$ cat src/rtl/d_flipflop_7bit.sv
// Program-counter state register: captures the next address on each rising
// edge and presents it to the ROM as the current instruction address.
// Adds capture enable, synchronous clear, a capture-valid flag and a
// registered change strobe so the PC can be stalled, restarted and monitored.
module d_flipflop_7bit #(
    parameter int WIDTH       = 7,
    parameter int RESET_VALUE = 0
) (
    input  logic             clk,
    input  logic             reset,
    input  logic [WIDTH-1:0] d,
    input  logic             en,
    input  logic             clr,
    output logic [WIDTH-1:0] q,
    output logic             q_valid,
    output logic             q_chg
);

    // Reset/clear value, truncated to the register width.
    localparam logic [WIDTH-1:0] RST_VAL = WIDTH'(RESET_VALUE);

    logic [WIDTH-1:0] r_q;
    logic             r_q_valid;
    logic             r_q_chg;

    logic [WIDTH-1:0] w_q_next;
    logic             w_valid_next;
    logic             w_chg_next;

    // Next-state selection: clear beats enable, otherwise hold.
    always_comb begin
        w_q_next     = r_q;
        w_valid_next = r_q_valid;
        if (clr) begin
            w_q_next     = RST_VAL;
            w_valid_next = 1'b1;
        end else if (en) begin
            w_q_next     = d;
            w_valid_next = 1'b1;
        end
        w_chg_next = (w_q_next != r_q);
    end

    // State register; reset acts immediately without waiting for a clock.
    always_ff @(posedge clk or posedge reset) begin
        if (reset) begin
            r_q       <= RST_VAL;
            r_q_valid <= 1'b0;
            r_q_chg   <= 1'b0;
        end else begin
            r_q       <= w_q_next;
            r_q_valid <= w_valid_next;
            r_q_chg   <= w_chg_next;
        end
    end

    assign q       = r_q;
    assign q_valid = r_q_valid;
    assign q_chg   = r_q_chg;

endmodule

$ cat config.mk
export PLATFORM = asap7
export DESIGN_NAME = d_flipflop_7bit
export DESIGN_NICKNAME = d
export VERILOG_FILES = /design/src/rtl/d_flipflop_7bit.sv
export SDC_FILE = /design/constraint.sdc
export NUM_CORES = 1
export LEC_CHECK = 0
export BUFFER_PORTS_ARGS = -buffer_cell BUFx2_ASAP7_75t_R
export CORE_MARGIN = 1.5
export CORE_UTILIZATION = 30
export CORNER = TC
export CTS_BUF_LIST = BUFx16f_ASAP7_75t_R
export CTS_CLUSTER_SIZE = 28
export DETAILED_ROUTE_END_ITERATION = 6
export HOLD_SLACK_MARGIN = 10.0
export PLACE_DENSITY_LB_ADDON = 0.05
export SKIP_LAST_GASP = 1
export SYNTH_ARGS = -nofsm -noshare
export SYNTH_HDL_FRONTEND = slang
export SYNTH_SLANG_ARGS = --single-unit
$ cat constraint.sdc
# times in ps, capacitances in fF
create_clock -name clk -period 290 [get_ports clk]
set_input_delay 43.5 -clock clk [delete_from_list [all_inputs] [get_ports clk]]
set_output_delay 43.5 -clock clk [all_outputs]
set_load 5 [all_outputs]
After elaboration in Yosys (flattened, before gate mapping)
Cells that the tools add are included.
- logic and storage cells: 9
- register bits after elaboration: 9
- output and inout bits: 9
- reduce and logical (&&, ||, !) cells: 1
- mux-type cells: 4
- eq/ne operators: 1
- operator list (cell ; count):
    2-to-1 mux 7 bit ; 2
    != test 7 bit ; 1
    2-to-1 mux 1 bit ; 2
    nonzero test 2 bit ; 1

Longest topological paths before layout
Gate-level depths: netlist (run 1).
- depth in word-level cells: 3
- gate-level depth with buffers: 6
- depth with buffers taken out: 5

Least setup slack after synthesis (run 1)
No wires, ideal clock.
- path type: reg-to-reg
- start point: register r_q[5] (netlist: q[5])
- end point: register r_q_chg (netlist: q_chg)
- required time: 281.5 ps
- path buffers: 1
- path slack: 89.6 ps
- period minus slack after synthesis: 200.4 ps
- data arrival time: 191.9 ps
- setup time: 8.5 ps
- cell stages (with the launch flop): 6
- cell sequence: DFFASRHQNx1 INVx1 OA211x2 BUFx4f AND2x2 OR4x1
- cells in the longest elaborated chain, start to end: 3
- ends and longest elaborated chain (what ; line ; RTL):
    start: declaration ; 22 ; logic [WIDTH-1:0] r_q;
    start signal: assignment ; 51 ; r_q <= w_q_next;
    2-to-1 mux 7 bit ; 37 ; end else if (en) begin
    2-to-1 mux 7 bit ; 34 ; if (clr) begin
    named net w_q_next[5] ; 26 ; logic [WIDTH-1:0] w_q_next;
    != test 7 bit ; 41 ; w_chg_next = (w_q_next != r_q);
    named net w_chg_next ; 28 ; logic w_chg_next;
    end signal: assignment ; 53 ; r_q_chg <= w_chg_next;
    end: declaration ; 24 ; logic r_q_chg;
The timed path passes the listed nets, and every way through them passes these cells.
A chain may end at the register's enable or synchronous reset.

Worst setup path in the final report (run 1)
- start point: register r_q[1] (netlist: q[1])
- end point: register r_q_chg (netlist: q_chg)
- cells in the longest elaborated chain, start to end: 3
- ends and longest elaborated chain (what ; line):
    2-to-1 mux 7 bit ; 37
    2-to-1 mux 7 bit ; 34
    != test 7 bit * ; 41
    named net w_chg_next ; 28
Mark *: on every way through the listed nets, which the timed path passes. The rest lies on a longest branch.

==> results of run 1 <==
==> kinds of logic after synthesis <==
| group | after synthesis |
|---|---|
| flip-flops | 9 |
| AO/OA/AOI/OAI | 21 |
| buffers and inverters | 20 |
| AND/OR/NAND/NOR | 10 |
| other | 1 |
==> state kept, by name, summed over array words and instances (netlist names) <==
signal	flops
q	7
q_chg	1
q_valid	1
==> per-layer routing <==
layer | GRT usage, % | part of all wire [%] | up-vias | wire length [µm]
M6 | 0 | 0 | 0 | 0
M5 | 2.31 | 6.7 | 0 | 12
M2 | 6.46 | 38 | 322 | 68
M1 | - | - | 250 | -
M3 | 6.39 | 43 | 34 | 78
M7 | 0 | 0 | - | 0
M4 | 2.52 | 11 | 14 | 20
==> worst max path at each step <==
stage	depth (start not counted)	endpoint	slack [ps]	from
2_1_floorplan	5	q_chg	90	q[5]
3_3_place_gp	6	q_chg	64	en
3_5_place_dp	6	q_chg	61	en
4_1_cts	4	q_chg	83	q[1]
5_1_grt	4	q_chg	79	q[1]
6_report	4	q_chg	83	q[1]
==> report_power, final <==
part / internal [µW] / switching [µW] / total (µW)
logic: 10.7 / 14.7 / 25.4
registers: 30.2 / 1.55 / 31.7
clock network: 71.9 / 20.0 / 91.9
total: 113 / 36.3 / 149
==> layout by cell type (no fill, tap or decap), drive strengths merged <==
master     count
AND2           1
AND3           1
AO21           5
AO22           2
AO221          3
AO32           1
BUF           22
DFFASRHQN      9
INV           18
NAND2          6
OA21           3
OA211          6
OAI22          1
OR3            1
OR4            1
TIEHI          9
==> stage by stage <==
step | hold slack, ps | util [%] | cell area (µm²) | total power (µW)
5_1_grt | 29.2 | 45.9 | 11.3 | 153
3_3_place_gp | 64.4 | 41.8 | 10.3 | 57.7
4_1_cts | 27.8 | 45.9 | 11.3 | 151
6_report | 27.5 | 45.9 | 11.3 | 149
3_5_place_dp | 65.1 | 41.8 | 10.3 | 57.7
2_1_floorplan | 41.1 | - | 8.22 | 51.3
==> worst reg2reg max path, stage delays in order, from the launching register on <==
cell and delay, ps:
DFFASRHQNx1 67, AO22x1 35, AO32x1 31, AO221x1 31, OR4x1 38
==> cell type report <==
cell class | count | area share (%)
inverters | 17 | 6.95
multi-input cells | 31 | 29.1
well taps | 36 | 9.27
clock inverters | 1 | 0.386
flip-flops and latches | 9 | 30.1
tie cells | 9 | 3.47
repair buffers | 19 | 12.2
clock buffers | 3 | 8.49
==> reports/results.ini, run 1 <==
[run_status]
status=complete, no violations

[clocking]
cts_tree=built
postCtsHoldBufs=0
clk-insertion-delay-late_ps=35
cts_buffers=3
cts.sink_count=9
cts_max_path_buffers=2
htree_levels=1
cts_root_buf=BUFx16f
post-cts-setup-buffers=0
clkTransAtPathRegs_ps=8
ctsResizeCount=0

[placed_design]
portBuffers=19
dpl_worst_slack_ps=61.5
dp_hpwl_um=140
dpl.cell_count=121
place_congestion=0.474

[sta]
fmax_ghz=4.83
rsz0062_at_grt=false
final.min_clock_period_ps=207
hold_viol=0
relSlewSlack_pct=74.5
fin_crit_sh_pct=71.4
worst_pin_slew_ps=81.7
fin_skew_ps=0.568
finalSetupViolCount=0
setup_ws_ps=83.1
fin_setup_tns_ps=0
maxSlewViolCount=0

[logic_synthesis]
synth_top_area_cell=DFFASRHQNx1
ys_ff_latch=9
synth_common_cells=INVx1, DFFASRHQNx1, NAND2x1, OA211x2, AO21x1
ys_async_sr_fraction_pct=100
synth_comb_area_leader=compound AO/OA/AOI/OAI gates
synth_fa_ha_area_share_pct=0
synthDistinctLibCells=20
synth-main-ff-cell=DFFASRHQNx1
synth_xor_xnor_area_share_pct=0
yosys.area.top_type_share_pct=43.3
seq_area_frac_synth_pct=43.3
ys_warn_count=1
yosys.area_share.simple_pct=11.3
netlist_instances=61
ys_top_cells_by_area=DFFASRHQNx1, OA211x2, INVx1
synth_area_um2=7.87
syn_avg_cell_area_um2=0.129
yosysMostFrequentCell=INVx1
synth-compound-area-share_pct=30.6

[critical_path]
path_cells=AO22x1, AO32x1, AO221x1, OR4x1
cp_num_buf_inv=0
rrSetupSlack_ps=83
cp-start-kind=register
cpLargestDelayFamily=compound AO/OA/AOI/OAI gates
path_class=reg -> reg
required_ps=319
slowest_stage=DFFASRHQNx1
cp_max_fo=3
cp-end-kind=register
cpPeakStageDelay_ps=67
crit_arrival_ps=236
r2r-end=q_chg
r2r-start=q[1]
ff2ff_path_depth=4

[drt]
wl_per_cell_um=1.44
vias_per_cell=4.96
firstDrtPassIters=3
detail-route-antenna-nets=0
routed_wl_um=180
drt_iter0_drc=33
vias=620
drc_errors=0

[layout]
layout-drive-gt1-share_pct=38.2
fillers=143
num_antenna_cells=0
instances_no_fill=125
multi_input_area_um2=3.30
nets=101
seqCellArea_um2=3.41
syn_to_final_growth_pct=43.9

[power_and_ir_drop]
p_per_area_nw_per_um2=13200
ir_worst_vdd_mv=4.96
p_leak_uw=0.00759

[global_route]
grt_pass1_wl_um=290
first_global_vias=651
gr-total-overflow=0
grt_usage_pct=3.56
grt_max_degree=21

[floorplanning]
dieWidth_um=8.12
dieArea_um2=66.0
ios=20
die_height_um=8.12
start_util_pct=31.9
rows=18
core_area_um2=24.7

[job]
maxCapViolations=0

[worst_hold_path]
worstHoldPathType=in -> async

(Power assumes the default switching activity.)
==> run 2, diff against run 1 <==
==> constraint.sdc (replaced) <==
# times in ps, capacitances in fF
create_clock -name clk -period 185 [get_ports clk]
set_input_delay 27.75 -clock clk [delete_from_list [all_inputs] [get_ports clk]]
set_output_delay 27.75 -clock clk [all_outputs]
set_load 5 [all_outputs]
==> reports/results.ini, run 2 (synthesized netlist as in run 1, its figures left out) <==
[sta]
fin_crit_sh_pct=102  ; +30 points
final.min_clock_period_ps=188  ; -18.8 ps
fin_setup_tns_ps=-3.09  ; -3.09 ps
maxSlewViolCount=0  ; unchanged
relSlewSlack_pct=74.5  ; about the same
fmax_ghz=5.32  ; +10%
setup_ws_ps=-3.09  ; -86.2 ps
worst_pin_slew_ps=81.5  ; -0.190 ps
fin_skew_ps=0.841  ; +0.273 ps
hold_viol=0  ; unchanged
finalSetupViolCount=1  ; +1
rsz0062_at_grt=true

[global_route]
use_m4_pct=2.52  ; unchanged
gr-total-overflow=0  ; unchanged
first_global_vias=650  ; -0.15%
top_usage_layer=M2
grtUsagem2_pct=7.01  ; +0.55 points
groute.layer.m3.usage_pct=6.62  ; +0.23 points
grt_max_degree=10  ; -52%
grt_pass1_wl_um=297  ; +2.4%
grt_usage_pct=3.74  ; +0.18 points

[critical_path]
cp_max_fo=2  ; -1
ff2ff_path_depth=4  ; unchanged
cp_num_buf_inv=0  ; unchanged
slowest_stage=DFFASRHQNx1
cpLargestDelayFamily=compound AO/OA/AOI/OAI gates
required_ps=214  ; -105 ps
path_cells=AO22x1, AO32x1, AO221x1, OR4x1
r2r-end=q_chg
r2r-start=q[1]
path_class=reg -> reg
cp-start-kind=register
crit_arrival_ps=217  ; -19 ps
cp-end-kind=register
rrSetupSlack_ps=-3  ; -86 ps
cpPeakStageDelay_ps=58  ; -8 ps

[run_status]
status=finished with violations
violations=setup timing

[clocking]
cts_max_path_buffers=2  ; unchanged
htree_levels=1  ; unchanged
cts_buffers=3  ; unchanged
postCtsHoldBufs=0  ; unchanged
post-cts-setup-buffers=0  ; unchanged
clk-insertion-delay-late_ps=35  ; about the same
cts_root_buf=BUFx16f
cts.sink_count=9  ; unchanged
clkTransAtPathRegs_ps=8  ; about the same
cts_tree=built

[drt]
vias=655  ; +5.6%
wl_per_cell_um=1.40  ; -2.9%
m4_length_um=21  ; +5.0%
wl_m2_um=69  ; +1.5%
drc_errors=0  ; unchanged
detail-route-antenna-nets=0  ; unchanged
vias_per_cell=4.92  ; -0.71%
routed_wl_um=186  ; +3.3%
firstDrtPassIters=6  ; +3
wl_m3_um=81  ; +3.8%
drt_iter0_drc=12  ; -64%

[layout]
final_area_um2=12.1  ; +6.6%
syn_to_final_growth_pct=53.3
layout-drive-gt1-share_pct=45.4  ; +7.2 points
layout_common_cells=BUFx2, INVx1, BUFx3, DFFASRHQNx1, TIEHIx1
layout_commonest_cell=BUFx2
largest_reg_flops=7  ; unchanged
num_antenna_cells=0  ; unchanged
nets=109  ; +7.9%
fillers=155  ; +8.4%

[floorplanning]
dieWidth_um=8.12  ; unchanged
die_height_um=8.12  ; unchanged
rows=18  ; unchanged
start_util_pct=31.9  ; unchanged
core_area_um2=24.7  ; unchanged
dieArea_um2=66.0  ; unchanged
ios=20  ; unchanged

[placed_design]
dp_hpwl_um=151  ; +7.8%
portBuffers=19  ; unchanged
dpl_worst_slack_ps=-4.19  ; -65.7 ps
place_congestion=0.504  ; +6.4%
dpl_cell_area_um2=11.0  ; +6.9%

[power_and_ir_drop]
p_per_area_nw_per_um2=19700  ; +50%
p_leak_uw=0.00855  ; +13%
ir_worst_vdd_mv=7.85  ; +58%

[worst_hold_path]
worstHoldPathType=in -> async

[job]
maxCapViolations=0  ; unchanged

run 2: power by group:
| group | total [µW] | switching (µW) | internal [µW] |
|---|---|---|---|
| Combinational | 44.5 | 24.1 | 20.3 |
| Clock | 144 | 31.6 | 113 |
| Sequential | 49.5 | 2.24 | 47.3 |
run 2: final cells by class:
type / instances / area [µm²] / area share [%]
tap: 36 / 1.05 / 8.70
sequential: 9 / 3.41 / 28.3
timing repair buffer: 27 / 2.10 / 17.4
tie: 9 / 0.394 / 3.26
clock buffer: 3 / 0.962 / 7.97
multi-input combinational: 31 / 3.30 / 27.3
inverter: 17 / 0.816 / 6.76
clock inverter: 1 / 0.0437 / 0.362
run 2: per-layer routing:
metal / share of wire, % / up-vias
M7: 0 / -
M6: 0 / 0
M5: 7.0 / 0
M4: 11 / 15
M3: 44 / 35
M2: 37 / 339
M1: - / 266
run 2: worst max-delay path by stage:
| stage | start | end | slack, ps | cells past startpoint |
|---|---|---|---|---|
| floorplan | q[5] | q_chg | -9 | 5 |
| global placement | q[1] | q_chg | -4 | 4 |
| detailed placement | q[1] | q_chg | -4 | 4 |
| CTS | q[1] | q_chg | -4 | 4 |
| global route | q[1] | q_chg | -9 | 4 |
| finish | q[1] | q_chg | -3 | 4 |
run 2: timing repair:
| item | 4_1_cts | 5_1_grt |
|---|---|---|
| gates resized for setup | 1 | 1 |
| gates cloned | 0 | 0 |
| endpoints found under the setup margin | 2 | 2 |
run 2: through the flow:
stage	utilization [%]	cells	total power, µW	hold WS, ps
floorplan	-	69	80.6	25.3
global placement	44.7	129	94.6	49.2
detailed placement	44.7	129	94.6	49.5
CTS	48.9	133	240	12.2
global route	48.9	133	246	13.9
finish	48.9	133	238	11.4
==> run 3, diff against run 2 <==
--- a/config.mk
+++ b/config.mk
@@ -18,3 +18,4 @@
 export SYNTH_ARGS = -nofsm -noshare
 export SYNTH_HDL_FRONTEND = slang
 export SYNTH_SLANG_ARGS = --single-unit
+export TNS_END_PERCENT = 10
==> reports/results.ini, run 3 (synthesized netlist as in run 1, its figures left out) <==
[run_status]
status=finished with violations
violations=setup timing

[critical_path]
r2r-start=q[1]
crit_arrival_ps=217  ; about the same
cp-start-kind=register
path_class=reg -> reg
cp_max_fo=2  ; unchanged
rrSetupSlack_ps=-3  ; about the same
cp-end-kind=register
ff2ff_path_depth=4  ; unchanged
r2r-end=q_chg
required_ps=214  ; about the same

[global_route]
first_global_vias=650  ; unchanged
grt_max_degree=10  ; unchanged
grt_pass1_wl_um=297  ; unchanged
grt_usage_pct=3.74  ; unchanged
gr-total-overflow=0  ; unchanged

[clocking]
ctsResizeCount=0  ; -1
cts_buffers=3  ; unchanged
cts.sink_count=9  ; unchanged
cts_max_path_buffers=2  ; unchanged
cts_tree=built
cts_root_buf=BUFx16f
postCtsHoldBufs=0  ; unchanged
clkTransAtPathRegs_ps=8  ; about the same
htree_levels=1  ; unchanged
clk-insertion-delay-late_ps=35  ; about the same
post-cts-setup-buffers=0  ; unchanged

[placed_design]
dpl_worst_slack_ps=-4.19  ; unchanged
portBuffers=19  ; unchanged
dp_hpwl_um=151  ; unchanged
place_congestion=0.504  ; unchanged
dpl_cell_area_um2=11.0  ; unchanged

[drt]
drc_errors=0  ; unchanged
vias=651  ; -0.61%
wl_per_cell_um=1.39  ; -0.54%
firstDrtPassIters=6  ; unchanged
routed_wl_um=185  ; -0.54%
detail-route-antenna-nets=0  ; unchanged
drt_iter0_drc=12  ; unchanged
vias_per_cell=4.89  ; -0.61%

[power_and_ir_drop]
p_per_area_nw_per_um2=19800  ; about the same
ir_worst_vdd_mv=7.85  ; about the same
p_leak_uw=0.00847  ; -0.88%

[floorplanning]
die_height_um=8.12  ; unchanged
dieWidth_um=8.12  ; unchanged
start_util_pct=31.9  ; unchanged
rows=18  ; unchanged
core_area_um2=24.7  ; unchanged
ios=20  ; unchanged
dieArea_um2=66.0  ; unchanged

[job]
maxCapViolations=0  ; unchanged

[sta]
fin_skew_ps=0.841  ; unchanged
fin_crit_sh_pct=102  ; unchanged
final.min_clock_period_ps=188  ; unchanged
worst_pin_slew_ps=81.5  ; +0.00589 ps
finalSetupViolCount=1  ; unchanged
maxSlewViolCount=0  ; unchanged
setup_ws_ps=-3.09  ; unchanged
relSlewSlack_pct=74.5  ; about the same
rsz0062_at_grt=true
hold_viol=0  ; unchanged
fmax_ghz=5.32  ; unchanged

[layout]
layout_commonest_cell=BUFx2
largest_reg_flops=7  ; unchanged
layout-drive-gt1-share_pct=44.3  ; -1.0 points
num_antenna_cells=0  ; unchanged
final_area_um2=12.0  ; -0.24%
nets=109  ; unchanged
post-route-util_pct=48.8  ; -0.12 points
syn_to_final_growth_pct=53.0
layout_common_cells=BUFx2, INVx1, DFFASRHQNx1, TIEHIx1, BUFx3

[worst_hold_path]
worstHoldPathType=in -> async

## run 3: cell types whose count changed in the layout (fill, tap and decap cells not counted)
cell   change
BUFx2      +1
BUFx3      -1
INVx1      +1
INVx2      -1
## run 3: layout make-up
| cell class | count | area [µm²] |
|---|---|---|
| multi-input cells | 31 | 3.30 |
| repair buffers | 27 | 2.08 |
| inverters | 17 | 0.802 |
| clock inverters | 1 | 0.0437 |
| clock buffers | 3 | 0.962 |
| tie cells | 9 | 0.394 |
| fillers | 153 | 12.6 |
| well taps | 36 | 1.05 |
| flip-flops and latches | 9 | 3.41 |
## run 3: worst max path at each step
| stage | start | endpoint | slack, ps | cells past startpoint |
|---|---|---|---|---|
| 2_1_floorplan | q[5] | q_chg | -9 | 5 |
| 3_3_place_gp | q[1] | q_chg | -4 | 4 |
| 3_5_place_dp | q[1] | q_chg | -4 | 4 |
| 4_1_cts | q[1] | q_chg | -4 | 4 |
| 5_1_grt | q[1] | q_chg | -9 | 4 |
| 6_report | q[1] | q_chg | -3 | 4 |
## run 3: where the power goes
group          switching (µW)  internal (µW)  total, µW  leakage (µW)
Combinational            24.0           20.1       44.1       0.00538
Clock                    31.6            113        144       0.00156
Sequential               2.24           47.3       49.5       0.00153
Total                    57.8            180        238       0.00847
## run 3: per-stage QoR
stage          cells  total power (µW)  TNS (ps)  hold slack, ps
4_1_cts          133               240     -5.92            12.2
3_3_place_gp     129              94.6     -3.92            49.2
6_report         133               238     -3.09            11.4
5_1_grt          133               245     -14.9            13.9
3_5_place_dp     129              94.6     -4.19            49.5
2_1_floorplan     69              80.6     -9.00            25.3
## run 3: critical path: stages (launching register included)
cell	delay [ps]
DFFASRHQNx1	58
AO22x1	30
AO32x1	29
AO221x1	30
OR4x1	35
## run 3: routing by layer
layer  vias up  wire (µm)  GRT usage, %
M7           -          0             0
M4          15         20          2.52
M6           0          0             0
M3          33         81          6.62
M2         337         70          7.01
M5           0         13          2.44
M1         266          -             -
